[config.mk]
export PLATFORM = asap7
export DESIGN_NAME = pwm_multi
export DESIGN_NICKNAME = d
export VERILOG_FILES = /design/src/rtl/pwm_multi.sv
export SDC_FILE = /design/constraint.sdc
export NUM_CORES = 1
export LEC_CHECK = 0
export BUFFER_PORTS_ARGS = -buffer_cell BUFx2_ASAP7_75t_R
export CELL_PAD_IN_SITES_DETAIL_PLACEMENT = 1
export CELL_PAD_IN_SITES_GLOBAL_PLACEMENT = 1
export CORE_ASPECT_RATIO = 1.2
export CORE_UTILIZATION = 50
export CORNER = BC
export DETAILED_ROUTE_END_ITERATION = 8
export GPL_TIMING_DRIVEN = 0
export PLACE_DENSITY = 0.86
export SKIP_LAST_GASP = 1
export SLEW_MARGIN = 20
export SYNTH_ARGS = -nofsm -noshare
export SYNTH_HDL_FRONTEND = slang
export SYNTH_SLANG_ARGS = --single-unit
export TNS_END_PERCENT = 5
[constraint.sdc]
# times in ps, capacitances in fF
create_clock -name clock -period 380 [get_ports clock]
set_clock_uncertainty 5 [all_clocks]
set_input_delay 76 -clock clock [delete_from_list [all_inputs] [get_ports clock]]
set_output_delay 76 -clock clock [all_outputs]
set_load 5 [all_outputs]
[src/rtl/pwm_multi.sv]
// N-channel PWM with a shared period counter and boundary-synchronised shadow registers.
// Optional centre-aligned (triangle) counting is built when PWM_CENTER_ALIGN_EN is defined.
module pwm_multi #(
  parameter int CHANNELS       = 4,
  parameter int CNT_W          = 8,
  parameter int DEFAULT_PERIOD = 100
) (
  input  logic                clock,
  input  logic                reset,
  input  logic                atualiza,
  input  logic                wr_duty_en,
  input  logic [3:0]          wr_ch,
  input  logic [CNT_W-1:0]    wr_duty,
  input  logic                wr_period_en,
  input  logic [CNT_W-1:0]    wr_period,
  input  logic                center,
  input  logic [CHANNELS-1:0] enable,
  output logic [CHANNELS-1:0] sinal,
  output logic                period_done
);

  localparam logic [CNT_W-1:0] P_RST = CNT_W'(DEFAULT_PERIOD);
  localparam logic [CNT_W-1:0] ONE   = CNT_W'(1);

  logic [CNT_W-1:0] counter;
  logic [CNT_W-1:0] period_act, period_sh;
  logic [CNT_W-1:0] duty_act [CHANNELS];
  logic [CNT_W-1:0] duty_sh  [CHANNELS];
  logic             pending;
  logic             boundary;
  logic             xfer;

`ifdef PWM_CENTER_ALIGN_EN
  typedef enum logic {UP, DOWN} dir_t;

  dir_t dir;
  logic center_act, center_sh;
  logic center_mode;

  // P=0 falls back to edge counting; P=1 reaches its boundary on the way up.
  assign center_mode = center_act && (period_act != '0);
  assign boundary    = center_mode ? (counter == ONE && (dir == DOWN || period_act == ONE))
                                   : (counter == period_act);

  always_ff @(posedge clock) begin
    if (reset) begin
      center_sh  <= 1'b0;
      center_act <= 1'b0;
      dir        <= UP;
    end else begin
      center_sh <= center;
      if (xfer) center_act <= center_sh;
      if (boundary) dir <= UP;
      else if (center_mode && dir == UP && counter == period_act) dir <= DOWN;
    end
  end
`else
  logic unused_center;

  assign unused_center = center;
  assign boundary      = (counter == period_act);
`endif

  assign xfer = boundary && (pending || atualiza);

  // NOTE: every register here is assigned with <= so all updates use pre-edge values;
  // this is what makes a same-cycle shadow write miss the transfer it coincides with.
  always_ff @(posedge clock) begin
    if (reset) begin
      counter     <= '0;
      period_act  <= P_RST;
      period_sh   <= P_RST;
      pending     <= 1'b0;
      sinal       <= '0;
      period_done <= 1'b0;
      // NOTE: the duty arrays are a handful of flops, not RAM, so they take reset like any register.
      for (int i = 0; i < CHANNELS; i++) begin
        duty_act[i] <= '0;
        duty_sh[i]  <= '0;
      end
    end else begin
      if (wr_period_en) period_sh <= wr_period;
      for (int i = 0; i < CHANNELS; i++) begin
        if (wr_duty_en && wr_ch == 4'(i)) duty_sh[i] <= wr_duty;
        sinal[i] <= enable[i] && (counter < duty_act[i]);
      end

      period_done <= boundary;

      if (xfer) begin
        period_act <= period_sh;
        for (int i = 0; i < CHANNELS; i++) duty_act[i] <= duty_sh[i];
        pending <= 1'b0;
      end else if (atualiza) begin
        pending <= 1'b1;
      end

      if (boundary) begin
        counter <= '0;
      end else begin
`ifdef PWM_CENTER_ALIGN_EN
        if (center_mode && (dir == DOWN || counter == period_act)) counter <= counter - ONE;
        else counter <= counter + ONE;
`else
        counter <= counter + ONE;
`endif
      end
    end
  end

endmodule

== Word level (Yosys, flattened, before mapping) ==
Memories as Yosys holds them, arrays and structs flattened.
Cells that the tools add are included.

* Magnitude comparators: 4
* Muxes and demuxes: 25
* Bitwise gates (word level): 8
* Equal/unequal tests: 4
* Reductions and logical operators: 13
* $add $sub $neg: 1

{| class="wikitable"
|+ Operators by type and width
! kind !! number
|-
| two-way mux 8 bit || 8
|-
| less-than comparator 8 bit || 4
|-
| two-way mux 1 bit || 17
|-
| logical AND 1 bit || 9
|-
| adder 8 x 1 -> 8 bit, second input constant || 1
|-
| equality test 4 x 2 -> 1 bit, second input constant || 2
|-
| equality test 8 bit || 1
|-
| bitwise OR 1 bit || 8
|-
| equality test 4 x 1 -> 1 bit, second input constant || 1
|-
| logical NOT 4 bit || 1
|-
| OR reduction 2 bit || 2
|-
| logical OR 1 bit || 1
|}

* Output and inout bits: 5
* Word-level logic and storage cells: 63
* Memories: 2
* Bits in writable memories: 64
* Register bits after elaboration: 30
* Input bits: 30

{| class="wikitable"
|+ Memories
! name !! words !! bits a word !! rd ports !! clocked after memory_dff !! write ports !! line !! RTL
|-
| duty_act || 4 || 8 || 4 || 0 || 4 || 27 || <nowiki>logic [CNT_W-1:0] duty_act [CHANNELS];</nowiki>
|-
| duty_sh || 4 || 8 || 4 || 0 || 4 || 28 || <nowiki>logic [CNT_W-1:0] duty_sh [CHANNELS];</nowiki>
|}

== Longest topological paths before layout ==
Gate-level depths: netlist (run 1).

* Depth after elaboration: 6
* Mapped depth: 7
* Gate-level depth less buffers: 5

== Worst setup path before layout (run 1) ==
Ideal clock, no wire load.

* Path type: input to register
* From: input reset
* To: memory duty_sh[0][5]
* Arrival: 211.1 ps
* Path slack: 148.9 ps
* Data required time: 360.0 ps
* Library setup time: 15.0 ps
* Path buffers: 3
* Stages on the path: 7
* Cells stage by stage: BUFx2 -> OR4x1 -> OR3x1 -> BUFx3 -> BUFx3 -> OAI21x1 -> OA21x2

{| class="wikitable"
|+ RTL lines
! item !! line !! RTL
|-
| start: declaration || 9 || <nowiki>input logic reset,</nowiki>
|-
| end: declaration || 28 ||
|}

== Final worst setup path (run 1) ==
* From: register counter[2]
* To: register period_act[5]

* Longest elaborated chain between the ends: 2

{| class="wikitable"
|+ RTL lines
! item !! line !! RTL
|-
| start: declaration || 25 || <nowiki>logic [CNT_W-1:0] counter;</nowiki>
|-
| start signal: assignment || 105 || <nowiki>counter <= counter + ONE;</nowiki>
|-
| equality test 8 bit || 61 || <nowiki>assign boundary = (counter == period_act);</nowiki>
|-
| logical AND 1 bit || 64 || <nowiki>assign xfer = boundary && (pending || atualiza);</nowiki>
|-
| end signal: assignment || 91 || <nowiki>period_act <= period_sh;</nowiki>
|-
| end: declaration || 26 || <nowiki>logic [CNT_W-1:0] period_act, period_sh;</nowiki>
|}

Every way passes these cells.
A chain may end at the register's enable or synchronous reset.

==> out/metrics.cfg, run 1 <==
[final_layout]
fillCellCount = 767
layout_commonest_cell = DFFHQNx1
diodes = 0
syn_to_final_growth_pct = 11.92
final_cell_mix = 94 x DFFHQNx1, 47 x INVx1, 40 x BUFx2, 39 x OAI22x1, 26 x OAI21x1
multi_input_area_sq_um = 26.32
final_nets = 463
drive_gt1_share_pct = 33.64
regArea_sq_um = 27.41

[clock_network]
path_clk_slew_ps = 21
cts_setup_buffers = 0
cts_buffers = 9
root_buffer = BUFx4
cts_buffer_depth = 2
htreeDepth = 3
cts_resized = 0
insertion_delay_ps = 49
cts_tree = done
clkSinkCount = 94
cts_hold_buf = 0

[sta]
min_period_over_period_pct = 56.62
rsz0062_at_grt = false
report.final.hold_viol_count = 0
worst_slew_pin_slew_ps = 53.34
tns_ps = 0
fmax_mhz = 4647
slew_violations = 0
slew_headroom_pct = 83.33
fin_crit_ps = 215.2
setup_violations = 0

[logic_synthesis]
synth_top_cell_area_share_pct = 47.37
ys_types = 32
synthTopCellsByArea = DFFHQNx1 47%, OAI22x1 9.8%, OAI21x1 5.2%
ys_async_sr_fraction_pct = 0
syn_avg_cell_area_sq_um = 0.1488
synth_cells = 389
yosysSeqAreaShare_pct = 47.37
synth_nets = 419
ys_warn_count = 1
synth_ff_type = DFFHQNx1
yosys.area.top_type = DFFHQNx1
synth_seq_cells = 94
syn_area_sq_um = 57.87

[critical_path]
rrSetupSlack_ps = 165
path_depth = 6
cp_slowest_cell = DFFHQNx1
cpPeakStageDelay_ps = 58
r2r_cells = 6
cp_max_fo = 10
crit_path_end = period_act[5]
cp_top_family = flip-flops
path_cells = XNOR2x2, AND4x1, NAND2x1, OAI21x1, BUFx3, OA22x2
worstSetupEndpointType = flip-flop
crit_type = flip-flop to flip-flop
critical_path.startpoint_type = flip-flop
worstPathRequired_ps = 416
r2r_start = counter[2]
setup.worst_path.start = counter[2]
timing.rr.end = period_act[5]
crit_buf_inv = 1
crit_arrival_ps = 251

[grt]
grt_pass1_wl_um = 1685
grt_max_degree = 16
overflow = 0
grt_usage_pct = 8.217
grt_pass1_vias = 3420

[drt]
routedWlPerCell_um = 2.044
ant_nets = 0
firstDrtPassIters = 4
routed_wl_um = 1069
via_per_inst = 6.948
via_count = 3634
drc = 0
drtIter0Drc = 82
routed-wl-m3_um = 560
m4_wirelength_um = 46
drt-m2-wl_um = 439

[floorplanning]
start_util_pct = 51.00
die_h_um = 13.78
die_w_um = 11.82
core_area_sq_um = 113.5
fp-row-count = 43
io_pins = 35
die_area_sq_um = 162.9

[pwr]
p_per_area_mw_per_mm2 = 10510
finalPower_mw = 0.6808
leakagePower_nw = 40.06
vdd_ir_drop_max_uv = 4348

[hold_path]
min_path_type = flip-flop to flip-flop
worstHoldStart = duty_sh[3][5]

[place]
routabilityCongestion = 0.5738
port_buffers = 33
hpwl_um = 843.8

[flow_run]
drv_cap = 0

[status]
status = finished, final reports clean

## worst min-delay path by stage
stage / to / cells past startpoint
4_1_cts: duty_act[3][5] / 1
5_1_grt: duty_act[3][5] / 1
3_5_place_dp: duty_act[3][4] / 1
3_3_place_gp: duty_act[3][4] / 1
6_report: duty_act[3][5] / 1
2_1_floorplan: duty_act[3][0] / 1
## metrics by stage
| stage | utilization, % | instance area (sq um) | hold WS [ps] | setup WS (ps) | cells |
|---|---|---|---|---|---|
| after floorplan | - | 57.87 | 28.78 | 148.9 | 389 |
| after global placement | 55.33 | 62.78 | 30.02 | 125.3 | 508 |
| after detailed placement | 55.33 | 62.78 | 29.90 | 123.2 | 508 |
| after CTS | 57.07 | 64.76 | 28.13 | 166.5 | 523 |
| after global routing | 57.07 | 64.76 | 29.90 | 159.6 | 523 |
| final | 57.07 | 64.76 | 28.47 | 164.8 | 523 |
## logic make-up (layout without fill, tap and decap cells)
kind of cell             Yosys count  count (layout)  synth area share (%)
flip-flops                        94              94                 47.37
AO/OA/AOI/OAI                    140             140                 30.08
adder cells (fa/ha/maj)            1               1                0.2268
XOR/XNOR                          18              18                 5.014
buffers and inverters             72             120                 7.155
AND/OR/NAND/NOR                   64              64                 10.15
## where the power goes
part           switching, mW  internal [mW]  total (mW)
sequential           0.00604          0.377       0.384
combinational         0.0259         0.0206      0.0465
clock                  0.129          0.121       0.251
## synthesized netlist by cell type, drive strengths merged, types with 2 or more instances
cell type / number
OR2: 7
AO222: 3
OAI21: 26
AND2: 3
AND3: 9
BUF: 25
AOI22: 2
OR3: 15
XNOR2: 17
AO221: 3
NAND2: 21
AND4: 3
OA22: 4
INV: 47
NOR2: 3
DFFHQN: 94
AO22: 7
OR4: 2
AO21: 16
OA21: 25
OAI22: 39
OA211: 11
AOI221: 2
## layout make-up
class / count / share of cell area, %
Clock inverter: 3 / 0.4277
Tap cell: 86 / 3.872
Multi-Input combinational cell: 223 / 40.63
Timing Repair Buffer: 33 / 3.715
Clock buffer: 12 / 2.634
Buffer: 25 / 3.219
Inverter: 47 / 3.174
Sequential cell: 94 / 42.32
## metal layers
| metal | track usage [%] | up-vias | part of all wire [%] |
|---|---|---|---|
| M7 | 0 | - | 0 |
| M6 | 0 | 0 | 0 |
| M5 | 2.388 | 0 | 2.2 |
| M4 | 2.126 | 26 | 4.3 |
| M3 | 17.32 | 122 | 52 |
| M2 | 18.04 | 2038 | 41 |
| M1 | - | 1448 | - |
## state kept, by name, indices dropped and copies added (netlist names)
register and cells:
duty_act 32, duty_sh 32, counter 8, period_act 8, period_sh 8, sinal 4
pending 1, period_done 1
No activity file was read; power rests on OpenSTA's default activity.
==> run 2, diff against run 1 <==
--- a/config.mk
+++ b/config.mk
@@ -9,11 +9,11 @@
 export CELL_PAD_IN_SITES_DETAIL_PLACEMENT = 1
 export CELL_PAD_IN_SITES_GLOBAL_PLACEMENT = 1
 export CORE_ASPECT_RATIO = 1.2
-export CORE_UTILIZATION = 50
+export CORE_UTILIZATION = 49
 export CORNER = BC
 export DETAILED_ROUTE_END_ITERATION = 8
 export GPL_TIMING_DRIVEN = 0
-export PLACE_DENSITY = 0.86
+export PLACE_DENSITY = 0.84
 export SKIP_LAST_GASP = 1
 export SLEW_MARGIN = 20
 export SYNTH_ARGS = -nofsm -noshare
==> constraint.sdc (replaced) <==
# times in ps, capacitances in fF
create_clock -name clock -period 210 [get_ports clock]
set_clock_uncertainty 5 [all_clocks]
set_input_delay 42 -clock clock [delete_from_list [all_inputs] [get_ports clock]]
set_output_delay 42 -clock clock [all_outputs]
set_load 5 [all_outputs]
==> out/metrics.cfg, run 2 (synthesized netlist as in run 1, its figures left out) <==
[drt]
ant_nets = 0
via_count = 3645
routedWlPerCell_um = 2.087
routed_wl_um = 1108
drtIter0Drc = 98
firstDrtPassIters = 4
drc = 0
via_per_inst = 6.864

[pwr]
vdd_ir_drop_max_uv = 8590
finalPower_mw = 1.228
leakagePower_nw = 41.51
p_per_area_mw_per_mm2 = 18530

[sta]
worst_slew_pin_slew_ps = 52.90
fin_crit_ps = 206.7
slew_violations = 0
fmax_mhz = 4838
setup_violations = 0
slew_headroom_pct = 83.47
min_period_over_period_pct = 98.44
report.final.hold_viol_count = 0
rsz0062_at_grt = true

[hold_path]
min_path_type = input port to flip-flop
whs_endpoint = duty_sh[3][7]
hold_depth = 2
worstHoldStart = wr_duty[7]

[final_layout]
final_nets = 470
final_cell_mix = 90 x DFFHQNx1, 47 x INVx1, 40 x BUFx2, 39 x OAI22x1, 26 x OAI21x1
regArea_sq_um = 27.47
reg_top3 = duty_act: 32 flops, duty_sh: 32 flops
multi_input_area_sq_um = 26.40
final_cells = 531
fillCellCount = 772
layout_commonest_cell = DFFHQNx1
syn_to_final_growth_pct = 14.56
diodes = 0
drive_gt1_share_pct = 36.40
stdcell_area_sq_um = 66.30

[floorplanning]
die_w_um = 11.92
die_h_um = 13.90
core_area_sq_um = 114.7
fp-row-count = 43
io_pins = 35
start_util_pct = 50.44
die_area_sq_um = 165.7

[critical_path]
timing.rr.end = duty_act[3][2]
setup.worst_path.start = counter[6]
worstSetupEndpointType = flip-flop
r2r_start = counter[6]
cp_max_fo = 10
r2r_cells = 7
rrSetupSlack_ps = 3
worstPathRequired_ps = 242
crit_arrival_ps = 238
crit_type = flip-flop to flip-flop
critical_path.startpoint_type = flip-flop

[grt]
grt_pass1_vias = 3529
grt_usage_pct = 8.497
overflow = 0
grt_max_degree = 17
grt_pass1_wl_um = 1748

[flow_run]
drv_cap = 0

[clock_network]
path_clk_slew_ps = 23
htreeDepth = 3
insertion_delay_ps = 49
cts_buffer_depth = 2
cts_tree = done
clkSinkCount = 94
root_buffer = BUFx4
cts_hold_buf = 0
cts_buffers = 9

[place]
dp.cells = 508
port_buffers = 33
placed_cell_area_sq_um = 62.78
routabilityCongestion = 0.5721
hpwl_um = 857

[status]
status = finished, final reports clean

==> run 2: changes by cell type in the layout (fill, tap and decap cells not counted), sizes merged <==
| cell | before | now |
|---|---|---|
| BUF | 70 | 77 |
| CKINVDC | 0 | 2 |
| INV | 50 | 49 |
==> run 2: how the worst max path moves through the flow <==
stage                     end  slack, ps  cells after the start
2_1_floorplan   duty_sh[0][5]         13                      7
3_3_place_gp    duty_sh[2][6]        -11                      8
3_5_place_dp    duty_sh[2][6]        -12                      8
4_1_cts         period_act[6]       -0.4                      7
5_1_grt        duty_act[3][2]         -2                      7
6_report       duty_act[3][2]          3                      7
==> run 2: final cells by class <==
cell class	instances	share of cell area (%)
flip-flops and latches	94	41.43
multi-input cells	223	39.83
repair buffers	40	4.728
well taps	86	3.783
plain buffers	25	3.629
inverters	47	3.101
clock buffers	12	2.265
clock inverters	4	1.232
==> run 2: power breakdown <==
part           switching [mW]  internal, mW  total [mW]
combinational          0.0486        0.0423      0.0910
clock                   0.249         0.194       0.443
sequential             0.0106         0.683       0.694
total                   0.308         0.920        1.23
==> run 2: worst max-delay path, cell delays in order, from the launching register on <==
cell and delay, ps:
DFFHQNx1 41, BUFx4f 20, XNOR2x1 19, AND4x2 32, AND3x4 23, NAND2x2 11
BUFx3 24, OAI22x1 14
==> run 2: per-stage QoR <==
step	hold WS (ps)	worst slack [ps]	setup TNS [ps]	utilization [%]
5_1_grt	1.836	-2.094	-8.725	57.78
3_5_place_dp	30.78	-11.67	-86.87	54.72
3_3_place_gp	30.32	-10.79	-79.89	54.72
4_1_cts	3.344	-0.3591	-0.4788	56.78
6_report	3.837	3.284	0	57.78
2_1_floorplan	28.78	12.87	0	-
==> run 2: layer usage <==
metal  GRT usage, %  wire length, um
M2            18.35              431
M3            17.66              579
M4            2.453               63
M5            2.869               34
M6                0                0
M7                0                0
==> run 2: what timing repair did <==
action                     CTS  global route
gates resized for setup      3            16
setup endpoints to repair    4            14
setup buffers                0             7
cloned                       0             0
pin swaps                    0             1
hold endpoints to repair     0             0
==> run 3, diff against run 2 <==
--- a/config.mk
+++ b/config.mk
@@ -6,14 +6,12 @@
 export NUM_CORES = 1
 export LEC_CHECK = 0
 export BUFFER_PORTS_ARGS = -buffer_cell BUFx2_ASAP7_75t_R
-export CELL_PAD_IN_SITES_DETAIL_PLACEMENT = 1
-export CELL_PAD_IN_SITES_GLOBAL_PLACEMENT = 1
 export CORE_ASPECT_RATIO = 1.2
-export CORE_UTILIZATION = 49
+export CORE_UTILIZATION = 50
 export CORNER = BC
 export DETAILED_ROUTE_END_ITERATION = 8
 export GPL_TIMING_DRIVEN = 0
-export PLACE_DENSITY = 0.84
+export PLACE_DENSITY = 0.73
 export SKIP_LAST_GASP = 1
 export SLEW_MARGIN = 20
 export SYNTH_ARGS = -nofsm -noshare
==> constraint.sdc (replaced) <==
# times in ps, capacitances in fF
create_clock -name clock -period 202 [get_ports clock]
set_clock_uncertainty 5 [all_clocks]
set_input_delay 40.4 -clock clock [delete_from_list [all_inputs] [get_ports clock]]
set_output_delay 40.4 -clock clock [all_outputs]
set_load 5 [all_outputs]
==> out/metrics.cfg, run 3 (synthesized netlist as in run 1, its figures left out) <==
[sta]
setup_ws_ps = 1.671
setup_violations = 0
tns_ps = 0
report.final.hold_viol_count = 0
slew_violations = 0
timing.hold.ws_ps = 1.905
rsz0062_at_grt = true
fmax_mhz = 4992
fin_crit_ps = 200.3
worst_slew_pin_slew_ps = 52.79
slew_headroom_pct = 83.50
min_period_over_period_pct = 99.17

[clock_network]
cts_tree = done
cts_buffer_depth = 2
insertion_delay_ps = 50
cts_buffers = 9
path_clk_slew_ps = 24
root_buffer = BUFx4
htreeDepth = 3
clkSinkCount = 94

[floorplanning]
fp-row-count = 43
core_area_sq_um = 113.5
io_pins = 35
start_util_pct = 51.00
die_area_sq_um = 162.9
die_w_um = 11.82
die_h_um = 13.78

[pwr]
p_comb_share_pct = 6.9
internal-power_mw = 1.023
leakagePower_nw = 42.39
switching_share_pct = 24.40
p_per_area_mw_per_mm2 = 20170
switching_power_mw = 0.3300
finalPower_mw = 1.353
clockPowerShare_pct = 39.8
vdd_ir_drop_max_uv = 12580
seqPwrFrac_pct = 53.3

[critical_path]
crit_type = flip-flop to flip-flop
worstSetupEndpointType = flip-flop
worstPathRequired_ps = 234
cp_max_fo = 10
rrSetupSlack_ps = 2
critical_path.startpoint_type = flip-flop
timing.rr.end = duty_act[2][3]
setup.worst_path.start = counter[7]
r2r_cells = 7
crit_arrival_ps = 233
r2r_start = counter[7]
crit_path_end = duty_act[2][3]

[status]
status = finished, final reports clean

[grt]
grt_pass1_vias = 3435
grt_usage_pct = 7.957
grt_max_degree = 18
overflow = 0
grt_pass1_wl_um = 1623

[place]
port_buffers = 33
routabilityCongestion = 0.5568
hpwl_um = 783.7
placed_cell_area_sq_um = 62.78
dp_slack_ps = -16.58
dp.cells = 508

[final_layout]
final_cells = 533
syn_to_final_growth_pct = 15.90
diodes = 0
reg_top3 = duty_act: 32 flops, duty_sh: 32 flops
fillCellCount = 558
fin_util_pct = 59.10
final_nets = 472
final_cell_mix = 91 x DFFHQNx1, 47 x INVx1, 43 x BUFx2, 39 x OAI22x1, 26 x OAI21x1
stdcell_area_sq_um = 67.07
drive_gt1_share_pct = 35.79
layout_commonest_cell = DFFHQNx1

[drt]
routed_wl_um = 1029
m4_wirelength_um = 59
drt-m2-wl_um = 409
routedWlPerCell_um = 1.931
routed-wl-m3_um = 523
via_count = 3614
drtIter0Drc = 82
firstDrtPassIters = 4
drc = 0
via_per_inst = 6.780
ant_nets = 0

[flow_run]
drv_cap = 0

[hold_path]
hold_depth = 2
min_path_type = input port to flip-flop

## run 3: how the worst min path moves through the flow
stage | start | end | slack [ps]
2_1_floorplan | duty_act[3][0] | duty_act[3][0] | 29
3_3_place_gp | duty_act[3][0] | duty_act[3][0] | 30
3_5_place_dp | duty_act[3][0] | duty_act[3][0] | 30
4_1_cts | wr_duty[6] | duty_sh[3][6] | 1
5_1_grt | wr_period[4] | period_sh[4] | 0.05
6_report | wr_duty[1] | duty_sh[3][1] | 2
## run 3: timing repair
item	in CTS	in global routing
pin swaps	1	3
gates cloned	0	0
hold buffers	0	3
setup endpoints to repair	32	40
setup buffers	2	4
resized for setup	6	10
hold endpoints to repair	0	3
## run 3: final cells by class
class / count / area [sq um] / share of cell area (%)
repair buffers: 42 / 3.266 / 4.870
clock inverters: 4 / 1.064 / 1.587
plain buffers: 25 / 2.493 / 3.717
clock buffers: 12 / 1.910 / 2.848
multi-input cells: 223 / 26.32 / 39.24
well taps: 86 / 2.508 / 3.739
flip-flops and latches: 94 / 27.45 / 40.93
inverters: 47 / 2.056 / 3.065
## run 3: critical path, stage by stage, from the launching register on
cell and delay (ps):
DFFHQNx1 38, BUFx3 19, XNOR2x2 26, AND4x1 16, NAND2x1 17, OAI21x1 18
BUFx3 31, OAI22x1 13
## run 3: power groups by stage
stage                     Clock (mW)  Sequential, mW  Combinational, mW
after CTS                      0.542           0.722             0.0902
after global placement             0           0.750             0.0860
after global routing           0.563           0.722             0.0980
after detailed placement           0           0.750             0.0871
final                          0.538           0.721             0.0938
after floorplan                    0           0.748             0.0630
## run 3: metal layers
metal | vias to the layer above | GRT usage, % | part of all wire (%)
M1 | 1466 | - | -
M2 | 1983 | 17.02 | 40
M3 | 131 | 16.32 | 51
M4 | 34 | 2.376 | 5.7
M5 | 0 | 3.109 | 3.5
M6 | 0 | 0 | 0
M7 | - | 0 | 0
